## src/rtl/nn_layer_pkg.sv

```systemverilog
// nn_layer_pkg: shared FSM state type and signed saturating/alignment helpers for layer datapaths
package nn_layer_pkg;
  typedef enum logic [1:0] {IDLE, PRELOAD, ACCUM, HOLD} state_t;
  function automatic logic signed [63:0] sat_add(input logic signed [63:0] a, input logic signed [63:0] b, input int w);
    logic signed [63:0] s, mx, mn;
    s = a + b;
    mx = (64'sd1 <<< (w - 1)) - 64'sd1;
    mn = -(64'sd1 <<< (w - 1));
    return (s > mx) ? mx : ((s < mn) ? mn : s);
  endfunction
  function automatic logic signed [63:0] sext_shl(input logic signed [63:0] v, input int sh);
    return v <<< sh;
  endfunction
endpackage

```

## src/rtl/sat_acc_lane.sv

```systemverilog
// sat_acc_lane: one channel accumulator with preload, signed saturating add and optional ReLU output (BIAS_ACC_RELU_EN)
module sat_acc_lane
  import nn_layer_pkg::*;
#(
  parameter int SIZE = 16
) (
  input  logic                   clk,
  input  logic                   reset,
  input  logic                   i_load,
  input  logic signed [SIZE-1:0] i_load_val,
  input  logic                   i_add,
  input  logic signed [SIZE-1:0] i_in,
  output logic        [SIZE-1:0] o_data
);
  logic signed [SIZE-1:0] r_acc;
  // preload has priority; otherwise add an accepted beat with clamping at the signed range
  always_ff @(posedge clk)
    if (reset) r_acc <= '0;
    else if (i_load) r_acc <= i_load_val;
    else if (i_add) r_acc <= SIZE'(sat_add(64'(r_acc), 64'(i_in), SIZE));
`ifdef BIAS_ACC_RELU_EN
  assign o_data = r_acc[SIZE-1] ? '0 : r_acc;
`else
  assign o_data = r_acc;
`endif
endmodule

```

## src/rtl/bias_accumulator_array.sv

```systemverilog
// bias_accumulator_array: bias preload + NUM_BEATS saturating accumulations per run, result under valid/ready (ReLU via BIAS_ACC_RELU_EN)
module bias_accumulator_array
  import nn_layer_pkg::*;
#(
  parameter int    NUM_CH     = 20,
  parameter int    SIZE       = 16,
  parameter int    BIAS_SIZE  = 8,
  parameter int    BIAS_SHIFT = 0,
  parameter int    NUM_BEATS  = 16,
  parameter string BIAS_FILE  = "",
  localparam int   CW         = (NUM_CH > 1) ? $clog2(NUM_CH) : 1
) (
  input  logic                   clk,
  input  logic                   reset,
  input  logic                   start,
  output logic                   busy,
  input  logic                   in_valid,
  output logic                   in_ready,
  input  logic [NUM_CH*SIZE-1:0] in_data,
  input  logic                   bias_wr_en,
  input  logic [CW-1:0]          bias_wr_addr,
  input  logic [BIAS_SIZE-1:0]   bias_wr_data,
  output logic                   out_valid,
  input  logic                   out_ready,
  output logic [NUM_CH*SIZE-1:0] out_data
);
  localparam int NW = (NUM_BEATS > 1) ? $clog2(NUM_BEATS) : 1;
  state_t r_state, w_next;
  logic [NW-1:0] r_cnt;
  logic w_load, w_beat, w_last;
  logic signed [BIAS_SIZE-1:0] r_bias [NUM_CH] = '{default: '0};
  // bias store: writable in any state, out-of-range addresses dropped, never reset
  always_ff @(posedge clk)
    if (bias_wr_en && 32'(bias_wr_addr) < NUM_CH) r_bias[bias_wr_addr] <= bias_wr_data;
  // state register and beat counter
  always_ff @(posedge clk)
    if (reset) begin
      r_state <= IDLE;
      r_cnt   <= '0;
    end else begin
      r_state <= w_next;
      r_cnt   <= w_load ? '0 : (w_beat ? r_cnt + 1'b1 : r_cnt);
    end
  // next state and handshake outputs
  always_comb begin
    w_load    = r_state == PRELOAD;
    in_ready  = r_state == ACCUM;
    out_valid = r_state == HOLD;
    busy      = w_load || in_ready;
    w_beat    = in_ready && in_valid;
    w_last    = r_cnt == NW'(NUM_BEATS - 1);
    w_next    = (r_state == IDLE)    ? (start ? PRELOAD : IDLE) :
                (r_state == PRELOAD) ? ACCUM :
                (r_state == ACCUM)   ? ((w_beat && w_last) ? HOLD : ACCUM) :
                (out_ready ? (start ? PRELOAD : IDLE) : HOLD);
  end
  for (genvar i = 0; i < NUM_CH; i++) begin : g_lane
    sat_acc_lane #(.SIZE(SIZE)) u_lane (
      .clk        (clk),
      .reset      (reset),
      .i_load     (w_load),
      .i_load_val (SIZE'(sext_shl(64'(r_bias[i]), BIAS_SHIFT))),
      .i_add      (w_beat),
      .i_in       (in_data[i*SIZE +: SIZE]),
      .o_data     (out_data[i*SIZE +: SIZE])
    );
  end
endmodule

```

## config.mk

```make
export PLATFORM = ihp-sg13g2
export DESIGN_NAME = bias_accumulator_array
export DESIGN_NICKNAME = d
export VERILOG_FILES = /design/src/rtl/nn_layer_pkg.sv /design/src/rtl/sat_acc_lane.sv /design/src/rtl/bias_accumulator_array.sv
export SDC_FILE = /design/constraint.sdc
export NUM_CORES = 1
export LEC_CHECK = 0
export ABC_AREA = 1
export BUFFER_PORTS_ARGS = -buffer_cell sg13g2_buf_4
export CAP_MARGIN = 20
export CELL_PAD_IN_SITES_DETAIL_PLACEMENT = 1
export CELL_PAD_IN_SITES_GLOBAL_PLACEMENT = 1
export CORE_MARGIN = 22
export CORE_UTILIZATION = 45
export DETAILED_ROUTE_END_ITERATION = 6
export PLACE_DENSITY = 0.86
export SLEW_MARGIN = 10
export SYNTH_ARGS = -nofsm -noshare
export SYNTH_HDL_FRONTEND = slang
export SYNTH_HIERARCHICAL = 1
export SYNTH_SLANG_ARGS = --single-unit
```

## constraint.sdc

```tcl
create_clock -name clk -period 4.9 [get_ports clk]
set_input_delay 1.225 -clock clk [delete_from_list [all_inputs] [get_ports clk]]
set_output_delay 1.225 -clock clk [all_outputs]
set_load 0.005 [all_outputs]
```

==> results.sh, run 1 <==
export IMPL_n_fill_cell=10600
export IMPL_metal3_length_mm=77.8
export IMPL_cts_root_buffer_cell="buf_16"
export IMPL_drv_fanout=1
export IMPL_synth_seq_cells=486
export IMPL_rows=101
export IMPL_antenna_found_initial=0
export IMPL_crit_top_cell="nand2_2"
export IMPL_routed_wl_metal4_mm=2.72
export IMPL_seq_area_frac_synth_pct=35.8
export IMPL_vdd_drop_max_v=0.0103
export IMPL_critPathLaunchType="primary input"
export IMPL_layout_commonest_cell="nand2_1"
export IMPL_syn_mean_instance_area_um2=13.3
export IMPL_syn_to_final_growth_pct=24.6
export IMPL_synth_area_um2=66600
export IMPL_synth_area_leaders="dfrbpq_1 (36%), nand2_1 (10%), o21ai_1 (7.6%), nor2_2 (6.6%), xnor2_1 (5.7%)"
export IMPL_worstReg2RegEnd="g_lane[16].u_lane/o_data[3]"
export IMPL_num_vias=34200
export IMPL_violations="max-fanout violations"
export IMPL_antennaDiodeCount=0
export IMPL_clkPwrFrac_pct=24.0
export IMPL_grt_util_all_layers_pct=12.2
export IMPL_setup_tns_ns=0
export IMPL_cts_buffers=78
export IMPL_r2r_start="r_state[0]"
export IMPL_fin_crit_ns=3.16
export IMPL_cp_max_fo=8
export IMPL_path_depth=26
export IMPL_dieArea_um2=184000
export IMPL_p_int_w=0.0109
export IMPL_cts_resized_gates=0
export IMPL_initial_utilization_pct=45.3
export IMPL_die_h_um=429
export IMPL_powerDensity_nw_per_um2=184
export IMPL_routed_wl_mm=177
export IMPL_finalMaxSlewViolations=0
export IMPL_p_sw_share_pct=28.9
export IMPL_place_congestion=0.595
export IMPL_clk_path_buf_depth=3
export IMPL_mostFrequentLayoutCells="nand2_1 (940), buf_4 (661), o21ai_1 (554)"
export IMPL_r2r_setup_slack_ns=2.38
export IMPL_rsz0062_at_grt="no"
export IMPL_run_status="finished, violations left"
export IMPL_port_buffers=661
export IMPL_slowest_stage="o21ai_1"
export IMPL_grt_pass1_vias=36300
export IMPL_overflow=0
export IMPL_switchingPower_w=0.00442
export IMPL_cts_setup_buffers=0
export IMPL_fin_skew_ns=0.00944
export IMPL_drc=0
export IMPL_required_ns=5.10
export IMPL_drt_iter0_markers=1505
export IMPL_grt_max_degree=17
export IMPL_p_comb_share_pct=30.6
export IMPL_drive_gt1_share_pct=28.0
export IMPL_dp_cells=6221
export IMPL_ff2ff_path_depth=10
export IMPL_cp_data_arrival_time_ns=3.37
export IMPL_hold_viol=0
export IMPL_ant_nets=0
export IMPL_io_pins=662
export IMPL_synthCells=5008
export IMPL_stdcell_count=6303
export IMPL_h_tree_depth=4
export IMPL_via_per_inst=5.43
export IMPL_finalPower_w=0.0153
export IMPL_critPathTopFamily="simple AND/OR/NAND/NOR gates"
export IMPL_timing_final_crit_share_pct=64.6
export IMPL_wl_per_cell_um=28.0
export IMPL_worst_slew_pin_slew_ns=0.826
export IMPL_synth_distinct_cells=23
export IMPL_cts_tree="built"
export IMPL_crit_start="in_data[208]"
export IMPL_wl_metal2_mm=96.2
export IMPL_dr_pass1_iters=4
export IMPL_dieWidth_um=429
export IMPL_fmax_ghz=0.316
export IMPL_critical_path_buf_inv_count=2
export IMPL_tapCellCount=0
export IMPL_core_um2=147000
export IMPL_seqPwrFrac_pct=45.4
export IMPL_cp_endpoint="g_lane[13].u_lane/o_data[7]"
export IMPL_grt_pass1_wl_mm=265
export IMPL_hold_class="register to register"
export IMPL_ys_dominant_reg_cell="dfrbpq_1"
export IMPL_synth_top_area_share_pct=35.8
export IMPL_cp_slowest_stage_delay_ns=0.30
export IMPL_drv_cap=0
export IMPL_clk_pin_slew_ns=0.02
export IMPL_synth_top_area_cell="dfrbpq_1"
export IMPL_crit_path_end_kind="register"
export IMPL_slew_headroom_pct=67.1
export IMPL_clock_sinks=486
export IMPL_highest_layer="Metal5"
export IMPL_place_hpwl_mm=147
export IMPL_clk_latency_ns=0.33
export IMPL_crit_type="primary input to register"
export IMPL_yosys_warnings=23
export IMPL_leakage_nw=3850
export IMPL_hold_buffers=0
export IMPL_nNetsFinal=6640
export IMPL_setup_viol=0
layout make-up:
cell class / count / area, um^2 / area share (%)
Inverter: 484 / 2760 / 3.33
Multi-Input combinational cell: 3879 / 37900 / 45.7
Clock buffer: 81 / 3670 / 4.43
Timing Repair Buffer: 886 / 11200 / 13.5
Tie cell: 486 / 3530 / 4.25
Sequential cell: 486 / 23800 / 28.7
Clock inverter: 1 / 7.26 / 0.00875
sequential cells by signal, summed over array words and instances, names as in the netlist:
name	count
g_lane.u_lane/o_data	320
r_bias	160
r_cnt	4
r_state	2
how the worst min path moves through the flow:
| stage | end | slack (ns) | from | cells after the start |
|---|---|---|---|---|
| after detailed placement | r_bias[1][0] | 0.28 | r_bias[1][0] | 2 |
| after floorplan | r_bias[8][0] | 0.27 | r_bias[8][0] | 2 |
| after global routing | r_bias[12][0] | 0.30 | r_bias[12][0] | 2 |
| final | r_bias[12][0] | 0.29 | r_bias[12][0] | 2 |
| after CTS | r_bias[17][6] | 0.29 | r_bias[17][6] | 2 |
| after global placement | r_bias[11][0] | 0.28 | r_bias[11][0] | 2 |
worst register-to-register path, stage delays in order, from the launching register on:
cell and delay, ns:
dfrbpq_1 0.21, inv_1 0.06, nor2_1 0.62, buf_2 0.37, buf_2 0.19, buf_1 0.21
nor2_1 0.18, inv_1 0.16, buf_1 0.21, nor2_1 0.09, nor3_2 0.10
routing by layer:
| layer | vias up | global-route usage, % |
|---|---|---|
| Metal4 | 5 | 0.0455 |
| Metal5 | - | 0 |
| Metal1 | 18300 | - |
| Metal3 | 407 | 19.6 |
| Metal2 | 15600 | 30.4 |
cell usage after synthesis, types with 104 or more instances:
master    instances
nor2_1          458
nor3_2          207
nand2_2         340
inv_1           459
xor2_1          160
o21ai_1         554
nand2_1         940
nor2_2          401
nand3_1         104
xnor2_1         261
dfrbpq_1        486
a21oi_1         251
power groups by stage:
stage	sequential [W]	clock, W	combinational, W
finish	0.00693	0.00367	0.00467
global route	0.00702	0.00386	0.00516
CTS	0.00694	0.00371	0.00469
detailed placement	0.00697	0	0.00463
global placement	0.00695	0	0.00448
floorplan	0.00678	0	0.00314
kinds of logic (layout without fill, tap and decap cells):
logic type                after synthesis  after routing  share of synthesized area [%]
and+or+nand+nor                      2653           2653                           36.8
xor gates and xnor gates              421            421                           9.18
other                                  21            486                          0.229
buffers and inverters                 622           1452                           7.01
DFF                                   486            486                           35.8
AOI/OAI and AO/OA                     805            805                           11.0
metrics by stage:
| step | utilization [%] | worst slack (ns) | cell area (um^2) | hold slack, ns |
|---|---|---|---|---|
| 6_report | 56.5 | 1.74 | 83000 | 0.290 |
| 4_1_cts | 56.5 | 1.83 | 83000 | 0.291 |
| 3_5_place_dp | 54.0 | 1.43 | 79300 | 0.283 |
| 2_1_floorplan | - | 0.937 | 69900 | 0.268 |
| 3_3_place_gp | 54.0 | 1.51 | 79300 | 0.279 |
| 5_1_grt | 56.5 | 1.65 | 83000 | 0.304 |
Power figures use the tool's default switching activity.
==> inputs of run 2 (changes only) <==
CORE_UTILIZATION = 41   (was 45)
PLACE_DENSITY = 0.83   (was 0.86)
clock period = 2.78 ns   (was 4.9 ns; I/O delays follow)
==> run 2 against run 1 <==
The flow still finishes with violations (max-fanout violations); cell count grew 0.40%; sequential power grew 76%; combinational power grew 78%; critical endpoint is now g_lane[18].u_lane/o_data[8]; largest cell class unchanged; highest routed layer is now Metal4.
==> results.sh, run 2 (same netlist as run 1, synthesis figures left out) <==
export IMPL_run_status="finished, violations left"
export IMPL_violations="max-fanout violations"
export IMPL_die_h_um=447
export IMPL_place_congestion=0.595
export IMPL_dieArea_um2=200000
export IMPL_slew_headroom_pct=82.4
export IMPL_dr_pass1_iters=4
export IMPL_cts_resized_gates=0
export IMPL_p_comb_share_pct=30.7
export IMPL_via_per_inst=5.38
export IMPL_port_buffers=661
export IMPL_rsz0062_at_grt="no"
export IMPL_stdcell_count=6328
export IMPL_critPathLaunchType="primary input"
export IMPL_timing_final_crit_share_pct=87.4
export IMPL_clk_pin_slew_ns=0.02
export IMPL_p_sw_share_pct=28.8
export IMPL_dieWidth_um=447
export IMPL_ant_nets=0
export IMPL_rows=106
export IMPL_initial_utilization_pct=41.3
export IMPL_h_tree_depth=4
export IMPL_clkPwrFrac_pct=24.0
export IMPL_min_from="r_bias[12][4]"
export IMPL_hold_buffers=0
export IMPL_grt_max_degree=17
export IMPL_antenna_found_initial=0
export IMPL_core_um2=161000
export IMPL_fmax_ghz=0.411
export IMPL_largest_reg_flops=320
export IMPL_setup_tns_ns=0
export IMPL_hold_class="register to register"
export IMPL_drt_iter0_markers=1543
export IMPL_cts_buffers=78
export IMPL_fin_crit_ns=2.43
export IMPL_io_pins=662
export IMPL_drc=0
export IMPL_leakage_nw=4760
export IMPL_fin_skew_ns=0.00861
export IMPL_setup_ws_ns=0.349
export IMPL_cts_root_buffer_cell="buf_16"
export IMPL_drv_fanout=1
export IMPL_vdd_drop_max_v=0.0220
export IMPL_antennaDiodeCount=0
export IMPL_drive_gt1_share_pct=28.7
export IMPL_crit_path_end_kind="register"
export IMPL_tapCellCount=0
export IMPL_crit_type="primary input to register"
export IMPL_grt_pass1_wl_mm=269
export IMPL_crit_start="in_data[288]"
export IMPL_grt_pass1_vias=36700
export IMPL_worstHoldPathCells=2
export IMPL_cp_max_fo=8
export IMPL_wl_per_cell_um=28.3
export IMPL_switchingPower_w=0.00778
export IMPL_grt_util_all_layers_pct=11.4
export IMPL_seqPwrFrac_pct=45.3
export IMPL_num_vias=34000
export IMPL_cp_data_arrival_time_ns=2.63
export IMPL_place_worst_setup_slack_ns=0.0530
export IMPL_drv_cap=0
export IMPL_p_int_w=0.0192
export IMPL_mostFrequentLayoutCells="nand2_1 (940), buf_4 (675), o21ai_1 (554)"
export IMPL_finalPower_w=0.0270
export IMPL_n_fill_cell=11700
export IMPL_routed_wl_mm=179
export IMPL_place_hpwl_mm=151
export IMPL_cts_tree="built"
export IMPL_layout_commonest_cell="nand2_1"
export IMPL_nNetsFinal=6665
export IMPL_clock_sinks=486
export IMPL_ff2ff_path_depth=25
export IMPL_dp_cells=6246
export IMPL_syn_to_final_growth_pct=25.5
export IMPL_clk_latency_ns=0.34
export IMPL_setup_viol=0
export IMPL_r2r_start="g_lane[18].u_lane/o_data[1]"
export IMPL_overflow=0
export IMPL_worst_slew_pin_slew_ns=0.441
export IMPL_clk_path_buf_depth=3
export IMPL_required_ns=2.98
export IMPL_finalMaxSlewViolations=0
export IMPL_powerDensity_nw_per_um2=323
export IMPL_cts_setup_buffers=0
export IMPL_hold_viol=0
run 2: changes by cell type in the layout (fill, tap and decap cells not counted), sizes merged:
cell,previous run,this run
buf,967,992
run 2: final cells by class:
cell class / count / area, um^2 / share of cell area [%]
clock inverters: 1 / 7.26 / 0.00869
repair buffers: 911 / 11800 / 14.1
inverters: 484 / 2760 / 3.30
flip-flops and latches: 486 / 23800 / 28.5
clock buffers: 81 / 3670 / 4.40
tie cells: 486 / 3530 / 4.22
multi-input cells: 3879 / 37900 / 45.4
run 2: worst paths after layout:
| path | to | slack (ns) |
|---|---|---|
| max reg2reg | g_lane[18].u_lane/o_data[8] | 0.51 |
| min reg2reg | r_bias[12][4] | 0.29 |
| min | r_bias[12][4] | 0.29 |
| max | g_lane[18].u_lane/o_data[8] | 0.35 |
run 2: through the flow:
stage	util [%]	instance area, um^2	hold slack [ns]
2_1_floorplan	-	69900	0.268
3_3_place_gp	49.5	79800	0.279
3_5_place_dp	49.5	79800	0.284
4_1_cts	51.8	83500	0.287
5_1_grt	51.8	83500	0.304
6_report	51.8	83500	0.289
run 2: metal layers:
metal | wire, um | share of wire [%] | up-vias | GRT usage (%)
Metal3 | 79600 | 45 | 334 | 18.6
Metal1 | - | - | 18300 | -
Metal2 | 96000 | 54 | 15400 | 27.4
Metal5 | 0 | 0 | - | 0
Metal4 | 3120 | 1.7 | 0 | 0.347
run 2: worst max-delay path: stages:
cell	delay, ns
buf_4	0.08
nand2_2	0.06
o21ai_1	0.26
nand2_2	0.12
nand3_1	0.08
nand3_1	0.10
nand2_2	0.06
nand2_2	0.05
nand2_2	0.05
nand2_2	0.06
nand2_2	0.04
nand3_1	0.08
nand2_2	0.06
nand2_2	0.06
nand2_2	0.04
nand3_1	0.10
nand2_2	0.06
nand2_2	0.06
nand2_2	0.04
nand2_2	0.06
nor2b_2	0.05
nor2b_2	0.05
nand2_2	0.08
buf_8	0.12
nor2_2	0.04
nor3_2	0.08
run 2: power by group through the flow:
stage	logic, W	clock network [W]	registers (W)
floorplan	0.00551	0	0.0120
global placement	0.00799	0	0.0123
detailed placement	0.00827	0	0.0123
CTS	0.00834	0.00655	0.0122
global route	0.00917	0.00680	0.0124
finish	0.00829	0.00646	0.0122
==> inputs of run 3 (changes only) <==
BUFFER_PORTS_ARGS = -buffer_cell sg13g2_buf_2   (was -buffer_cell sg13g2_buf_4)
==> run 3 against run 2 <==
The flow still finishes with violations (max-fanout violations); worst setup slack better by 0.049 ns; fmax grew 2.1%; hold slack improved by 0.0013 ns; sequential power is essentially flat; non-clock buffer count is the same; clock power rose by 0.6%; power down 1.8%; die area unchanged; combinational power is 5.9% lower; routed wire length is 0.26% lower; sequential cell count did not move.
==> results.sh, run 3 (same netlist as run 1, synthesis figures left out) <==
export IMPL_hold_viol=0
export IMPL_h_tree_depth=4
export IMPL_slowest_stage="o21ai_1"
export IMPL_run_status="finished, violations left"
export IMPL_grt_pass1_vias=36200
export IMPL_drt_iter0_markers=1456
export IMPL_nNetsFinal=6665
export IMPL_cts_buffers=78
export IMPL_grt_pass1_wl_mm=266
export IMPL_multiInputGateArea_um2=37900
export IMPL_fin_crit_ns=2.38
export IMPL_vdd_drop_max_v=0.00976
export IMPL_crit_top_cell="nand2_2"
export IMPL_clk_path_buf_depth=3
export IMPL_crit_type="primary input to register"
export IMPL_leakage_nw=4860
export IMPL_fmax_ghz=0.420
export IMPL_dieArea_um2=200000
export IMPL_cp_data_arrival_time_ns=2.58
export IMPL_ant_nets=0
export IMPL_setup_tns_ns=0
export IMPL_grt_max_degree=17
export IMPL_cts_root_buffer_cell="buf_16"
export IMPL_hold_class="register to register"
export IMPL_routed_wl_mm=178
export IMPL_required_ns=2.98
export IMPL_drc=0
export IMPL_port_buffers=661
export IMPL_seq_area_um2=23800
export IMPL_powerDensity_nw_per_um2=332
export IMPL_clk_pin_slew_ns=0.02
export IMPL_fin_skew_ns=0.0320
export IMPL_crit_path_end_kind="register"
export IMPL_drv_cap=0
export IMPL_worst_slew_pin_slew_ns=0.497
export IMPL_drv_fanout=1
export IMPL_rows=106
export IMPL_cts_resized_gates=0
export IMPL_mostFrequentLayoutCells="nand2_1 (940), buf_2 (689), o21ai_1 (554)"
export IMPL_grt_util_all_layers_pct=11.3
export IMPL_tapCellCount=0
export IMPL_dieWidth_um=447
export IMPL_cp_max_fo=7
export IMPL_core_um2=161000
export IMPL_largest_reg_flops=320
export IMPL_fin_area_um2=79900
export IMPL_dpl_cell_area_um2=76200
export IMPL_cts_tree="built"
export IMPL_num_vias=34200
export IMPL_die_h_um=447
export IMPL_timing_final_crit_share_pct=85.7
export IMPL_clk_latency_ns=0.35
export IMPL_setup_viol=0
export IMPL_rsz0062_at_grt="no"
export IMPL_wl_per_cell_um=28.2
export IMPL_dr_pass1_iters=7
export IMPL_syn_to_final_growth_pct=20.0
export IMPL_clock_sinks=486
export IMPL_antenna_found_initial=1
export IMPL_overflow=0
export IMPL_slew_headroom_pct=80.2
export IMPL_cp_slowest_stage_delay_ns=0.16
export IMPL_antennaDiodeCount=0
export IMPL_layout_commonest_cell="nand2_1"
export IMPL_io_pins=662
export IMPL_critPathLaunchType="primary input"
export IMPL_via_per_inst=5.41
export IMPL_finalMaxSlewViolations=0
export IMPL_violations="max-fanout violations"
export IMPL_worst_hold_slack_ns=0.290
export IMPL_hold_buffers=0
export IMPL_initial_utilization_pct=41.3
export IMPL_drive_gt1_share_pct=28.6
export IMPL_n_fill_cell=12000
export IMPL_place_congestion=0.595
export IMPL_place_hpwl_mm=149
export IMPL_utilization_pct=49.5
export IMPL_cts_setup_buffers=0
## run 3: path summary, 6_finish.rpt
check / start / to / slack [ns] / cells past startpoint
worst min register to register: r_bias[18][0] / r_bias[18][0] / 0.29 / 2
worst min-delay path: r_bias[18][0] / r_bias[18][0] / 0.29 / 2
worst max-delay path: in_data[32] / g_lane[2].u_lane/o_data[1] / 0.40 / 26
worst max register to register: g_lane[18].u_lane/o_data[0] / g_lane[18].u_lane/o_data[10] / 0.56 / 25
## run 3: cell type report
cell class	instances	area share, %
Tie cell	486	4.42
Multi-Input combinational cell	3879	47.5
Clock buffer	81	4.60
Clock inverter	1	0.00909
Inverter	484	3.46
Timing Repair Buffer	911	10.2
Sequential cell	486	29.8
## run 3: stage by stage
stage | worst slack, ns | power (W) | cells
2_1_floorplan | 0.241 | 0.0175 | 5473
3_3_place_gp | 0.127 | 0.0197 | 6246
4_1_cts | 0.476 | 0.0266 | 6328
5_1_grt | 0.222 | 0.0279 | 6328
3_5_place_dp | 0.0686 | 0.0200 | 6246
6_report | 0.398 | 0.0265 | 6328
## run 3: power breakdown
group,total (W),switching (W),internal (W)
clock network,0.00650,0.00226,0.00423
logic,0.00780,0.00455,0.00325
registers,0.0122,0.000959,0.0112
total,0.0265,0.00777,0.0187
## run 3: critical path: cells and delay by family
kind                   cells  cell delay, ns
buffers and inverters      3            0.26
AND/OR/NAND/NOR           22            1.45
AO/OA/AOI/OAI              1            0.16
## run 3: layer usage
metal / part of all wire [%] / GRT usage (%) / routed length (um)
Metal2: 54 / 27.5 / 95600
Metal3: 44 / 18.3 / 79100
Metal4: 2.0 / 0.231 / 3650
Metal5: 0.0079 / 0 / 14
